--- config.mk ---
export PLATFORM = ihp-sg13g2
export DESIGN_NAME = clock_gen
export DESIGN_NICKNAME = d
export VERILOG_FILES = /design/src/rtl/clock_gen_pkg.sv /design/src/rtl/clock_gen_div_cnt.sv /design/src/rtl/clock_gen.sv
export SDC_FILE = /design/constraint.sdc
export NUM_CORES = 1
export LEC_CHECK = 0
export BUFFER_PORTS_ARGS = -buffer_cell sg13g2_buf_2
export CAP_MARGIN = 20
export CORE_ASPECT_RATIO = 1.1
export CORE_MARGIN = 20
export CORE_UTILIZATION = 58
export DETAILED_ROUTE_END_ITERATION = 10
export PLACE_DENSITY_LB_ADDON = 0.08
export SYNTH_ARGS = -nofsm -noshare
export SYNTH_HDL_FRONTEND = slang
export SYNTH_SLANG_ARGS = --single-unit
export TNS_END_PERCENT = 20
--- constraint.sdc ---
create_clock -name clk -period 1.8 [get_ports clk]
set_input_delay 0.09 -clock clk [delete_from_list [all_inputs] [get_ports clk]]
set_output_delay 0.09 -clock clk [all_outputs]
set_load 0.01 [all_outputs]
--- src/rtl/clock_gen_pkg.sv ---
// Shared types, defaults and the half-period clamp for the clock_gen block.
package clock_gen_pkg;

  typedef enum logic [1:0] {
    PARK = 2'd0,
    LOW  = 2'd1,
    HIGH = 2'd2
  } clkgen_state_t;

  localparam int DIV_W_DEFAULT = 16;

  function automatic logic [31:0] clamp_half(input logic [31:0] v);
    return (v == 32'd0) ? 32'd1 : v;
  endfunction

endpackage

--- src/rtl/clock_gen_div_cnt.sv ---
// Phase counter: clears or increments each clk; tc flags the last cycle of a phase.
module clock_gen_div_cnt #(
  parameter int W = 16
) (
  input  logic         clk,
  input  logic         rst,
  input  logic         clr,
  input  logic         inc,
  input  logic [W-1:0] limit,
  output logic [W-1:0] cnt,
  output logic         tc
);

  localparam logic [W-1:0] one = W'(1);

  logic [W-1:0] cnt_reg;

  always_ff @(posedge clk or posedge rst) begin
    if (rst) begin
      cnt_reg <= '0;
    end else if (clr) begin
      cnt_reg <= '0;
    end else if (inc) begin
      cnt_reg <= cnt_reg + one;
    end
  end

  // limit is never 0 (clamped upstream), so limit-1 cannot wrap
  assign tc  = (cnt_reg == (limit - one));
  assign cnt = cnt_reg;

endmodule

--- src/rtl/clock_gen.sv ---
// Programmable 50%-duty engine clock divider with a one-cycle tick on each rise.
// Define CLOCK_GEN_TICK_CNT_EN to add the 32-bit tick_cnt output.
module clock_gen
  import clock_gen_pkg::*;
#(
  parameter int DIV_W        = DIV_W_DEFAULT,
  parameter int DEFAULT_HALF = 1
) (
  input  logic             clk,
  input  logic             rst,
  input  logic             en,
  input  logic             load,
  input  logic [DIV_W-1:0] half_period,
  output logic             clk_out,
  output logic             tick,
  output logic [DIV_W-1:0] phase_cnt
`ifdef CLOCK_GEN_TICK_CNT_EN
  ,
  output logic [31:0]      tick_cnt
`endif
);

  localparam logic [DIV_W-1:0] reset_half = DIV_W'(clamp_half(32'(DEFAULT_HALF)));

  clkgen_state_t    state_reg, state_next;
  logic [DIV_W-1:0] shadow_reg;
  logic [DIV_W-1:0] active_reg, active_next;
  logic             clk_out_reg, clk_out_next;
  logic             tick_reg, tick_next;
  logic             cnt_clr, cnt_inc, cnt_tc;
  logic [DIV_W-1:0] cnt;

  clock_gen_div_cnt #(.W(DIV_W)) u_div_cnt (
    .clk   (clk),
    .rst   (rst),
    .clr   (cnt_clr),
    .inc   (cnt_inc),
    .limit (active_reg),
    .cnt   (cnt),
    .tc    (cnt_tc)
  );

  always_ff @(posedge clk or posedge rst) begin
    if (rst) begin
      shadow_reg <= reset_half;
    end else if (load) begin
      shadow_reg <= DIV_W'(clamp_half(32'(half_period)));
    end
  end

  always_ff @(posedge clk or posedge rst) begin
    if (rst) begin
      state_reg   <= PARK;
      active_reg  <= reset_half;
      clk_out_reg <= 1'b0;
      tick_reg    <= 1'b0;
    end else begin
      state_reg   <= state_next;
      active_reg  <= active_next;
      clk_out_reg <= clk_out_next;
      tick_reg    <= tick_next;
    end
  end

  // Any phase change reloads active_reg from the shadow, so loads only take effect at boundaries
  always_comb begin
    state_next   = state_reg;
    active_next  = active_reg;
    clk_out_next = clk_out_reg;
    tick_next    = 1'b0;
    cnt_clr      = 1'b1;
    cnt_inc      = 1'b0;
    case (state_reg)
      PARK: begin
        clk_out_next = 1'b0;
        if (en) begin
          state_next  = LOW;
          active_next = shadow_reg;
        end
      end
      LOW: begin
        if (!en) begin
          state_next = PARK;
        end else if (cnt_tc) begin
          state_next   = HIGH;
          clk_out_next = 1'b1;
          tick_next    = 1'b1;
          active_next  = shadow_reg;
        end else begin
          cnt_clr = 1'b0;
          cnt_inc = 1'b1;
        end
      end
      HIGH: begin
        if (cnt_tc) begin
          state_next   = en ? LOW : PARK;
          clk_out_next = 1'b0;
          active_next  = shadow_reg;
        end else begin
          cnt_clr = 1'b0;
          cnt_inc = 1'b1;
        end
      end
      default: begin
        state_next   = PARK;
        clk_out_next = 1'b0;
      end
    endcase
  end

  assign clk_out   = clk_out_reg;
  assign tick      = tick_reg;
  assign phase_cnt = cnt;

`ifdef CLOCK_GEN_TICK_CNT_EN
  logic [31:0] tick_cnt_reg;

  // Counts on the same edge that raises tick, so the value already includes the visible pulse
  always_ff @(posedge clk or posedge rst) begin
    if (rst) begin
      tick_cnt_reg <= 32'd0;
    end else if (tick_next) begin
      tick_cnt_reg <= tick_cnt_reg + 32'd1;
    end
  end

  assign tick_cnt = tick_cnt_reg;
`endif

endmodule

=== After elaboration in Yosys (flattened, before gate mapping) ===
Cells that the tools add are included.

* Output and inout port bits: 18
* Input bits: 20
* Register bits: 52

* Reductions and logical operators: 7
* Add/sub/neg operators: 2
* Multiplexer cells: 25
* Equal/unequal tests: 8

{| class="wikitable"
|+ Operator list
! kind !! number
|-
| 16-bit 2-to-1 mux || 6
|-
| 16-bit one-hot mux with 3 select lines || 1
|-
| 16-bit by 1-bit adder with 16-bit output (second input constant) || 1
|-
| 16-bit equality test || 1
|-
| 16-bit zero test || 1
|-
| 16-bit by 1-bit subtractor with 16-bit output (second input constant) || 1
|-
| 1-bit 2-to-1 mux || 10
|-
| 3-bit AND reduction || 3
|-
| 2-bit 2-to-1 mux || 4
|-
| 2-bit != test (second input constant) || 4
|-
| 1-bit one-hot mux with 2 select lines || 3
|-
| 2-bit one-hot mux with 3 select lines || 1
|-
| 3-bit != test (second input constant) || 1
|-
| 3-bit nonzero test || 1
|-
| 2-bit by 1-bit equality test with 1-bit output (second input constant) || 1
|-
| 2-bit equality test (second input constant) || 1
|-
| 2-bit zero test || 1
|-
| 2-bit nonzero test || 1
|}

=== Longest topological paths before layout ===
Gate-level depths: netlist of the first run.

* Depth in word-level cells: 7
* Mapped depth: 9
* Depth with buffers taken out: 7

=== Cells and area by module ===
Synthesis of the first run repeated with hierarchy kept, for this count alone.

* Cells, all modules: 235
* Area, all modules: 4768.2 µm²

{| class="wikitable"
|+ By module, submodules not included
! module !! seq. area each (µm²) !! area each (µm²) !! times used !! cells an instance
|-
| clock_gen || 1763.6 || 2692.6 || 1 || 100
|-
| clock_gen_div_cnt || 783.8 || 2075.6 || 1 || 135
|}

=== Least setup slack after synthesis of the first run ===
No wires, ideal clock.

* Path type: register to register
* Start: reg active_reg[1]
* End: reg u_div_cnt.cnt_reg[9] (netlist: u_div_cnt.cnt[9])
* Period minus slack after synthesis: 1.590 ns
* Library setup time: 0.120 ns
* Setup slack: 0.210 ns
* Required time: 1.680 ns
* Arrival: 1.470 ns
* Buffers on the path: 2
* Cell stages (with the launch flop): 10
* Path through: dfrbpq_1 > nand2b_1 > nor3_1 > mux2_1 > a221oi_1 > nand4_1 > o21ai_1 > buf_4 > buf_16 > nor2_2

* Cells in the longest elaborated chain, start to end: 6
* Elaborated cells between the ends (all ways): 10
* Classes of those cells: add/sub: 1; eq/ne: 1; mux: 7; reduce/logical: 1

{| class="wikitable"
|+ RTL lines
! item !! line !! text
|-
| start, declared || clock_gen.sv:27 || <nowiki>logic [DIV_W-1:0] active_reg, active_next;</nowiki>
|-
| start signal, assigned || clock_gen.sv:54 || <nowiki>active_reg <= reset_half;</nowiki>
|-
| start signal, assigned || clock_gen.sv:59 || <nowiki>active_reg <= active_next;</nowiki>
|-
| 16-bit by 1-bit subtractor with 16-bit output * || clock_gen_div_cnt.sv:29 || <nowiki>assign tc = (cnt_reg == (limit - one));</nowiki>
|-
| 16-bit equality test * || clock_gen_div_cnt.sv:29 ||
|-
| 1-bit 2-to-1 mux || clock_gen.sv:84, clock_gen.sv:95 ||
|-
| 1-bit 2-to-1 mux || clock_gen.sv:82 || <nowiki>if (!en) begin</nowiki>
|-
| 1-bit one-hot mux with 2 select lines || clock_gen.sv:73 || <nowiki>case (state_reg)</nowiki>
|-
| 16-bit 2-to-1 mux / 2-bit nonzero test (equally long branches) || -- ||
|-
| end signal, assigned || clock_gen_div_cnt.sv:24 || <nowiki>cnt_reg <= cnt_reg + one;</nowiki>
|-
| end, declared || clock_gen_div_cnt.sv:16 || <nowiki>logic [W-1:0] cnt_reg;</nowiki>
|}

Mark *: on every way between the ends. The rest lies on a longest branch, timed or not.
A chain may end at the register's enable or synchronous reset.

=== Worst setup path after layout of the first run ===
* Start: reg active_reg[0]
* End: reg active_reg[15]

* Cells in the longest elaborated chain, start to end: 5

{| class="wikitable"
|+ RTL lines
! item !! line
|-
| 16-bit by 1-bit subtractor with 16-bit output * || clock_gen_div_cnt.sv:29
|-
| 16-bit equality test * || clock_gen_div_cnt.sv:29
|-
| 16-bit 2-to-1 mux * || --
|-
| 16-bit 2-to-1 mux || --
|-
| 16-bit one-hot mux with 3 select lines * || --
|}

Mark *: on every way between the ends. The rest lies on a longest branch, timed or not. The select of a mux whose other input is x is not followed.

==> impl_metrics.csv, run 1 <==
group,metric,value,unit
cells_and_area,fin_util,69.81,%
drt,wl_metal3,3.364,mm
placement,io_buffers,37,
placement,dpl.hpwl,5.788,mm
clock_tree,clkSinkCount,52,
drt,firstDrtPassIters,4,
worst_hold_path,min_path_type,"input pin to flop",
floorplan,die_h,136.9,um
timing,rsz0062_at_grt,"no",
timing,slew_violations,0,
critical_path,end_kind,"flop",
clock_tree,holdBufCountCts,0,
critical_path,critPathTopFamily,"simple AND/OR/NAND/NOR gates",
drt,drt_iter0_drc,99,
outcome,status,"complete, no violations",
pwr,p_int,2.030,mW
cells_and_area,final_common_cell,"dfrbpq_1",
floorplan,die_width,128.1,um
critical_path,crit_required,1.92,ns
critical_path,crit_chain,"nor2b_2 -> and4_1 -> and4_1 -> a21oi_1 -> nor4_1 -> a22oi_1 -> buf_1 -> mux2_1",
grt,grt_pass1_vias,1936,
critical_path,critPathSlowestCell,"and4_1",
floorplan,rows,24,
cells_and_area,n_antenna_cell,0,
job,maxCapViolations,0,
critical_path,crit_buf_inv,1,
critical_path,reg2reg_depth,8,
timing,setup_viol,0,
floorplan,core_area,7969,um^2
synth,synth_area_per_cell,19.89,um^2
drt,vias,1861,
cells_and_area,layout_common_cells,"52 x dfrbpq_1, 39 x mux2_1, 39 x buf_2, 19 x buf_1, 14 x inv_1",
timing,hold_viol_final,0,
timing,whs,0.04073,ns
synth,yosysUniqueCellTypes,33,
pwr,totalPowerFinal,2.473,mW
grt,grt_max_degree,9,
placement,placed_area,5369,um^2
critical_path,worstSetupPathType,"flop to flop",
synth,syn_inst,249,
synth,ys_warn_count,1,
pwr,leakagePower,185.8,nW
cells_and_area,syn2layout_area_growth,12.31,%
timing,min_period_over_period,90.24,%
timing,fin_skew,0.005901,ns
floorplan,dieArea,17540,um^2
synth,ys_seq_elements,52,
drt,drtAntennaViolNets,0,
pwr,clkPwrFrac,17.6,%
clock_tree,cts_tree,"done",
clock_tree,path_clk_slew,0.05,ns
drt,dr_wl_metal4,168,um
synth,synth_area,4953,um^2
timing,fin_setup_tns,0,ns
pwr,netSwitchingPower,0.4425,mW
pwr,power_density,444.5,nW/um^2
critical_path,worstPathArrival,1.74,ns
timing,min_period,1.624,ns
pwr,seq_power_share,70.3,%
grt,grt_overflow,0,
pwr,vdd_drop_max,4.997,mV
clock_tree,cts_htree_levels,3,
floorplan,io_pins,38,
critical_path,cp_slowest_stage_delay,0.23,ns
drt,viasPerCell,5.889,
grt,grtUsageTotal,6.004,%
worst_hold_path,min_to,"shadow_reg[0]$_DFFE_PP1P_",
clock_tree,numCtsBuffers,9,
synth,ys_seq_area_share,51.43,%
worst_hold_path,whs_path_depth,3,
cells_and_area,nNetsFinal,334,
critical_path,reg2reg_to,"active_reg[15]$_DFFE_PP0P_",
floorplan,taps,0,
grt,grt_antenna_before_repair,0,
critical_path,critPathMaxFanout,7,
worst_hold_path,hold_start,"half_period[0]",
synth,syn_nets,269,
drt,routed_wl,7.443,mm
cells_and_area,fin_area,5563,um^2
clock_tree,clk_latency,0.24,ns
timing,worst_pin_slew,0.2213,ns
floorplan,start_util,62.16,%
drt,wl_metal2,3.909,mm
critical_path,r2r_start,"active_reg[0]$_DFFE_PP1P_",
timing,drv_fanout,0,
clock_tree,cts_buffer_depth,2,
cells_and_area,drive_above_1_share,21.84,%
pwr,combPwrFrac,12.1,%
drt,wl_per_cell,23.55,um
timing,slew_headroom,91.18,%
critical_path,critPathMostFrequentCell,"and4_1",
grt,grt_pass1_wl,11.65,mm
critical_path,ff2ff_setup_slack,0.18,ns
clock_tree,root_buffer,"buf_4",
placement,globalplace.congestion,0.4933,
pwr,switching_share,17.90,%
drt,remaining_drc_errors,0,
timing,timing.fmax,615.6,MHz
critical_path,start_kind,"flop",
## stage by stage
stage               setup slack, ns  std cells
global route                0.03254        316
global placement             0.1541        301
detailed placement          0.07396        301
floorplan                    0.2098        249
CTS                         0.06110        314
finish                       0.1757        316
## routing by layer
layer	vias up	part of all wire [%]	track usage (%)
Metal1	1046	-	-
Metal2	787	53	14.26
Metal3	28	45	10.12
Metal4	0	2.3	0
Metal5	-	0	0
## worst max path at each step
stage | startpoint | to | cells after the start
floorplan | active_reg[1]$_DFFE_PP0P_ | u_div_cnt.cnt[9]$_DFF_PP0_ | 9
global placement | active_reg[1]$_DFFE_PP0P_ | u_div_cnt.cnt[15]$_DFF_PP0_ | 8
detailed placement | active_reg[1]$_DFFE_PP0P_ | u_div_cnt.cnt[15]$_DFF_PP0_ | 8
CTS | active_reg[1]$_DFFE_PP0P_ | u_div_cnt.cnt[15]$_DFF_PP0_ | 8
global route | active_reg[1]$_DFFE_PP0P_ | active_reg[13]$_DFFE_PP0P_ | 8
finish | active_reg[0]$_DFFE_PP1P_ | active_reg[15]$_DFFE_PP0P_ | 8
## worst reg2reg max path, delay by kind of cell (launching register included)
kind | cells | stage delay [ns]
compound gates | 2 | 0.20
buf+inv | 1 | 0.19
flops | 1 | 0.22
mux | 1 | 0.16
simple gates | 4 | 0.74
## area by class of cell
cell class	count	area, um^2
Sequential cell	52	2547
Timing Repair Buffer	60	538.9
Clock inverter	4	21.77
Inverter	10	54.43
Fill cell	355	2406
Multi-Input combinational cell	181	2270
Clock buffer	9	130.6
## cell usage after synthesis
cell / count / area [um^2]
and2_1: 4 / 36.29
nor4_1: 5 / 54.43
a221oi_1: 3 / 43.55
nor2b_2: 1 / 12.70
buf_4: 1 / 14.52
or2_1: 3 / 27.22
nor2b_1: 7 / 63.50
or3_2: 1 / 14.52
dfrbpq_1: 52 / 2547
xor2_1: 11 / 159.7
nand4_1: 8 / 87.09
o21ai_1: 8 / 72.58
a21o_1: 2 / 25.40
nand2b_1: 8 / 72.58
a22oi_1: 1 / 10.85
mux2_1: 39 / 707.6
nor2_2: 12 / 130.6
buf_1: 2 / 14.52
nand2_1: 9 / 65.32
nor2_1: 11 / 79.83
buf_8: 1 / 23.59
or3_1: 3 / 38.10
buf_2: 1 / 9.072
nand3_1: 10 / 90.72
nor3_1: 7 / 63.50
inv_1: 10 / 54.43
and3_1: 2 / 25.40
xnor2_1: 13 / 188.7
buf_16: 1 / 45.36
nand3b_1: 4 / 50.80
a21oi_1: 2 / 18.14
nor3_2: 2 / 32.66
and4_1: 5 / 72.58
## logic make-up after synthesis
family | after synthesis | share of synthesized area [%]
buf+inv | 16 | 3.260
flops | 52 | 51.43
mux | 39 | 14.29
compound gates | 16 | 3.442
simple gates | 102 | 20.55
xor+xnor | 24 | 7.033
## power by group through the flow
stage               clock (mW)  combinational (mW)  sequential (mW)
floorplan                    0               0.233             1.74
global placement             0               0.288             1.75
detailed placement           0               0.293             1.76
CTS                      0.449               0.294             1.74
global route             0.492               0.326             1.75
finish                   0.435               0.299             1.74
## what timing repair did
action | in CTS | in global routing
setup buffers | 0 | 2
setup endpoints to repair | 0 | 35
endpoints found under the hold margin | 0 | 0
resized for setup | 0 | 3
Note: power is estimated with default switching activity, not from simulation.
==> run 2: changes to the inputs <==
- ABC_AREA: unset -> 1
- CORE_UTILIZATION: 58 -> 57
- SKIP_CTS_REPAIR_TIMING: unset -> 1
==> run 2 against run 1 <==
Cell area grew 2.4%. Die area shrank 0.29%. Flip-flop and latch count is the same. Maximum frequency shrank 14%. Non-clock buffer count grew 19. Wire length shrank 5.0%. Count of clock-buffer cells in the layout grew 3. Critical path depth grew 6. Area after synthesis shrank 2.1%. Critical endpoint unchanged. Combinational power shrank 8.7%. The flow now finishes with violations (setup timing). Critical path type unchanged. Worst setup slack lost 0.26 ns.
==> impl_metrics.csv, run 2 <==
group,metric,value,unit
floorplan,taps,0,
synth,synthFlopType,"dfrbpq_1",
placement,globalplace.congestion,0.5059,
synth,synth_common_cells,"96 x nand2_1, 52 x dfrbpq_1, 34 x inv_1",
cells_and_area,drive_above_1_share,18.77,%
clock_tree,cts_tree,"done",
timing,min_period_over_period,104.6,%
critical_path,reg2reg_to,"active_reg[15]$_DFFE_PP0P_",
timing,hold_viol_final,0,
synth,synth_most_common_cell,"nand2_1",
synth,syn_inst,318,
critical_path,critPathTopFamily,"simple AND/OR/NAND/NOR gates",
critical_path,reg2reg_depth,14,
drt,drt_iter0_drc,64,
critical_path,ff2ff_setup_slack,-0.08,ns
critical_path,endpoint,"active_reg[15]$_DFFE_PP0P_",
synth,yosys.area.top_type_share,52.54,%
timing,timing.fmax,531.3,MHz
pwr,power_density,425.8,nW/um^2
synth,ys_seq_elements,52,
grt,grt_pass1_vias,2076,
critical_path,crit_required,1.91,ns
critical_path,worstSetupPathDepth,14,
floorplan,die_h,136.7,um
drt,remaining_drc_errors,0,
clock_tree,cts_buffer_depth,2,
placement,dp_slack,-0.06770,ns
timing,min_period,1.882,ns
critical_path,worstSetupPathType,"flop to flop",
clock_tree,clk_latency,0.23,ns
cells_and_area,nNetsFinal,420,
timing,fin_skew,0.008479,ns
placement,dpl.hpwl,5.705,mm
grt,grt_overflow,0,
cells_and_area,final_common_cell,"nand2_1",
job,maxCapViolations,0,
drt,drtAntennaViolNets,0,
drt,viasPerCell,5.072,
grt,grt_pass1_wl,11.49,mm
cells_and_area,layout_common_cells,"91 x nand2_1, 48 x dfrbpq_1, 43 x buf_2, 38 x inv_1, 36 x buf_1",
timing,whs,0.04087,ns
synth,ys_warn_count,1,
floorplan,start_util,61.17,%
timing,slew_violations,0,
synth,ys_seq_area_share,52.54,%
floorplan,dieArea,17490,um^2
worst_hold_path,min_path_type,"input pin to flop",
cells_and_area,fillers,381,
drt,vias,2054,
timing,worst_pin_slew,0.3429,ns
timing,slew_headroom,86.32,%
grt,grtUsageTotal,5.839,%
cells_and_area,layoutNonFillerInstCount,405,
placement,io_buffers,37,
floorplan,core_area,7925,um^2
critical_path,cp_slowest_stage_delay,0.21,ns
critical_path,crit_chain,"nor3_2 -> nand4_1 -> nor3_2 -> nand4_1 -> nor3_2 -> buf_1 -> xnor2_1 -> xnor2_1 -> nand3_1 -> nand2_2 -> nand2_2 -> buf_4 -> nand2_1 -> nand2_1",
timing,fin_ws,-0.08231,ns
drt,routed_wl,7.071,mm
critical_path,start_kind,"flop",
outcome,status,"finished, violations left",
outcome,violations,"setup timing",
cells_and_area,multiInputGateArea,2083,um^2
timing,drv_fanout,0,
clock_tree,cts_htree_levels,3,
synth,synth_area,4848,um^2
drt,wl_per_cell,17.46,um
floorplan,die_width,127.9,um
pwr,leakagePower,167.9,nW
pwr,vdd_drop_max,4.367,mV
critical_path,worstPathArrival,1.99,ns
placement,dp_cells,384,
critical_path,startpoint,"active_reg[1]$_DFFE_PP0P_",
synth,ys_top_cells_by_area,"dfrbpq_1 53%, nand2_1 14%, mux2_1 5.6%, nand3_1 5.2%, nor2_1 4.6%",
clock_tree,path_clk_slew,0.05,ns
timing,rsz0062_at_grt,"yes",
cells_and_area,n_antenna_cell,0,
critical_path,r2r_start,"active_reg[1]$_DFFE_PP0P_",
critical_path,critPathMaxFanout,8,
grt,grt_antenna_before_repair,0,
cells_and_area,register_area,2555,um^2
critical_path,critPathMostFrequentCell,"nor3_2",
clock_tree,numCtsBuffers,9,
synth,yosysTopAreaCell,"dfrbpq_1",
drt,firstDrtPassIters,4,
critical_path,end_kind,"flop",
clock_tree,root_buffer,"buf_4",
synth,synth_area_per_cell,15.25,um^2
synth,yosysUniqueCellTypes,22,
clock_tree,clkSinkCount,52,
floorplan,rows,24,
floorplan,io_pins,38,
grt,grt_max_degree,9,
synth,syn_nets,338,
timing,setup_viol,20,
critical_path,crit_buf_inv,2,
cells_and_area,syn2layout_area_growth,17.48,%
critical_path,critPathSlowestCell,"dfrbpq_2",
-- run 2: worst min-delay path: cells and delay by family --
kind / cells / cell delay [ns]
buffers and inverters: 1 / 0.07
AO/OA/AOI/OAI: 1 / 0.04
AND/OR/NAND/NOR: 1 / 0.03
-- run 2: logic make-up (layout without fill, tap and decap cells) --
kind of cell | Yosys count | in the layout | synth area share [%]
AO/OA/AOI/OAI | 4 | 4 | 0.7485
flip-flops | 52 | 52 | 52.54
multiplexers | 15 | 15 | 5.614
XOR/XNOR | 12 | 12 | 3.593
AND/OR/NAND/NOR | 192 | 192 | 32.11
buffers and inverters | 43 | 130 | 5.389
-- run 2: metrics by stage --
| step | cell area [um^2] | TNS, ns | utilization [%] | power [mW] |
|---|---|---|---|---|
| 6_report | 5695 | -1.282 | 71.86 | 2.425 |
| 5_1_grt | 5695 | -8.482 | 71.86 | 2.524 |
| 4_1_cts | 5581 | -1.503 | 70.42 | 2.424 |
| 3_5_place_dp | 5407 | -0.8535 | 68.22 | 1.977 |
| 2_1_floorplan | 4861 | -1.242 | - | 1.898 |
| 3_3_place_gp | 5407 | -0.02271 | 68.22 | 1.967 |
-- run 2: layer usage --
| layer | share of wire (%) | global-route usage [%] | wire length (um) |
|---|---|---|---|
| Metal2 | 54 | 14.78 | 3821 |
| Metal3 | 44 | 9.270 | 3111 |
| Metal4 | 2.0 | 0 | 139 |
| Metal5 | 0 | 0 | 0 |
-- run 2: worst min path at each step --
| stage | start | slack (ns) | to | cells after the start |
|---|---|---|---|---|
| floorplan | en | 0.18 | state_reg[0]$_DFFE_PP0P_ | 2 |
| global placement | en | 0.26 | state_reg[0]$_DFFE_PP0P_ | 3 |
| detailed placement | en | 0.27 | state_reg[0]$_DFFE_PP0P_ | 3 |
| CTS | en | 0.02 | state_reg[0]$_DFFE_PP0P_ | 3 |
| global route | en | 0.02 | state_reg[0]$_DFFE_PP0P_ | 3 |
| finish | en | 0.04 | state_reg[0]$_DFFE_PP0P_ | 3 |
-- run 2: area by class of cell --
class	count	share of cell area (%)
clock buffer	12	2.676
clock inverter	4	0.3823
multi-input combinational	223	36.57
timing repair buffer	79	12.14
sequential	52	44.86
inverter	35	3.377
-- run 2: report_power, final --
| group | internal, mW | total [mW] | switching (mW) |
|---|---|---|---|
| sequential | 1.66 | 1.70 | 0.0414 |
| combinational | 0.133 | 0.273 | 0.140 |
| clock | 0.210 | 0.450 | 0.240 |
| total | 2.00 | 2.42 | 0.422 |
==> run 3: changes to the inputs <==
- RECOVER_POWER: unset -> 100
- SLEW_MARGIN: unset -> 15
- TNS_END_PERCENT: 20 -> 10
==> run 3 against run 2 <==
The run still ends with setup timing unresolved. Highest routed layer unchanged. Largest cell class unchanged. Maximum frequency is essentially flat. Non-clock buffer count is 1 lower. Die area unchanged. Clock power is essentially flat. Wire length fell by 0.34%.
==> impl_metrics.csv, run 3 (synthesis gave the netlist of run 2 again) <==
group,metric,value,unit
clock_tree,path_clk_slew,0.05,ns
floorplan,io_pins,38,
placement,io_buffers,37,
worst_hold_path,min_path_type,"input pin to flop",
drt,firstDrtPassIters,4,
timing,hold_viol_final,0,
timing,rsz0062_at_grt,"yes",
drt,drtAntennaViolNets,0,
critical_path,cp_slowest_stage_delay,0.21,ns
drt,vias,2048,
pwr,seq_power_share,70.2,%
pwr,clkPwrFrac,18.5,%
pwr,totalPowerFinal,2.424,mW
pwr,netSwitchingPower,0.4211,mW
clock_tree,clkSinkCount,52,
timing,min_period_over_period,104.7,%
timing,min_period,1.884,ns
critical_path,startpoint,"active_reg[1]$_DFFE_PP0P_",
timing,slew_headroom,86.39,%
critical_path,critPathMaxFanout,8,
cells_and_area,drive_above_1_share,15.84,%
cells_and_area,nNetsFinal,419,
pwr,vdd_drop_max,4.358,mV
cells_and_area,fin_area,5666,um^2
floorplan,start_util,61.17,%
drt,routed_wl,7.047,mm
critical_path,worstSetupPathType,"flop to flop",
critical_path,critPathMostFrequentCell,"nor3_2",
outcome,violations,"setup timing",
grt,grt_pass1_vias,2076,
critical_path,critPathTopFamily,"simple AND/OR/NAND/NOR gates",
grt,grt_pass1_wl,11.49,mm
clock_tree,numCtsBuffers,9,
critical_path,crit_required,1.91,ns
timing,whs,0.04171,ns
pwr,switching_share,17.37,%
critical_path,ff2ff_setup_slack,-0.08,ns
timing,setup_viol,19,
clock_tree,root_buffer,"buf_4",
outcome,status,"finished, violations left",
pwr,p_int,2.003,mW
clock_tree,cts_tree,"done",
cells_and_area,final_common_cell,"nand2_1",
placement,dp_cells,384,
timing,slew_violations,0,
drt,drt_iter0_drc,70,
grt,grt_overflow,0,
job,maxCapViolations,0,
cells_and_area,layoutNonFillerInstCount,404,
floorplan,taps,0,
floorplan,die_h,136.7,um
placement,dp_slack,-0.06770,ns
floorplan,rows,24,
pwr,combPwrFrac,11.2,%
timing,fin_skew,0.008323,ns
cells_and_area,fin_util,71.50,%
grt,grt_antenna_before_repair,0,
cells_and_area,layout_common_cells,"91 x nand2_1, 48 x dfrbpq_1, 47 x buf_1, 38 x inv_1, 31 x buf_2",
timing,fin_ws,-0.08386,ns
pwr,leakagePower,168.3,nW
critical_path,worstPathArrival,2.00,ns
timing,worst_pin_slew,0.3412,ns
critical_path,crit_chain,"nor3_2 -> nand4_1 -> nor3_2 -> nand4_1 -> nor3_2 -> buf_1 -> xnor2_1 -> xnor2_1 -> nand3_1 -> nand2_2 -> nand2_2 -> buf_4 -> nand2_1 -> nand2_1",
floorplan,dieArea,17490,um^2
placement,dpl.hpwl,5.705,mm
floorplan,core_area,7925,um^2
critical_path,crit_buf_inv,2,
drt,remaining_drc_errors,0,
critical_path,start_kind,"flop",
grt,grt_max_degree,9,
timing,drv_fanout,0,
critical_path,end_kind,"flop",
timing,fin_setup_tns,-1.312,ns
critical_path,r2r_start,"active_reg[1]$_DFFE_PP0P_",
pwr,power_density,427.8,nW/um^2
floorplan,die_width,127.9,um
clock_tree,clk_latency,0.23,ns
timing,timing.fmax,530.8,MHz
critical_path,critPathSlowestCell,"dfrbpq_2",
drt,viasPerCell,5.069,
drt,wl_per_cell,17.44,um
clock_tree,cts_buffer_depth,2,
clock_tree,cts_htree_levels,3,
placement,placed_area,5407,um^2
cells_and_area,syn2layout_area_growth,16.88,%
cells_and_area,n_antenna_cell,0,
grt,grtUsageTotal,5.839,%
placement,globalplace.congestion,0.5059,
worst_hold_path,hold_start,"en",
run 3: cell count changes in the layout (fill, tap and decap cells not counted):
cell	change
buf_1	+11
buf_2	-12
run 3: layer usage:
metal	part of all wire (%)	track usage [%]	wire, um
Metal2	54	14.78	3825
Metal4	1.6	0	110
Metal5	0	0	0
Metal3	44	9.270	3111
run 3: area by class of cell:
class | count | area [um^2]
multi-input cells | 223 | 2083
inverters | 35 | 192.3
flip-flops and latches | 52 | 2555
clock inverters | 4 | 21.77
clock buffers | 12 | 152.4
fillers | 385 | 2259
repair buffers | 78 | 662.3
run 3: power by group through the flow:
| stage | registers, mW | logic [mW] | clock network (mW) |
|---|---|---|---|
| floorplan | 1.72 | 0.181 | 0 |
| global placement | 1.72 | 0.247 | 0 |
| detailed placement | 1.72 | 0.255 | 0 |
| CTS | 1.70 | 0.255 | 0.467 |
| global route | 1.71 | 0.307 | 0.507 |
| finish | 1.70 | 0.272 | 0.449 |
run 3: path summary, 6_finish.rpt:
kind	to	cells after the start
worst max-delay path	active_reg[15]$_DFFE_PP0P_	14
worst min-delay path	state_reg[0]$_DFFE_PP0P_	3
worst max register to register	active_reg[15]$_DFFE_PP0P_	14
worst min register to register	clk_out$_DFFE_PP0P_	2
max in group asynchronous	active_reg[6]$_DFFE_PP0P_	4
min in group asynchronous	shadow_reg[10]$_DFFE_PP0P_	2
run 3: worst min-delay path, delay by kind of cell:
family / cells / cell delay (ns)
compound gates: 1 / 0.04
buf+inv: 1 / 0.07
simple gates: 1 / 0.03
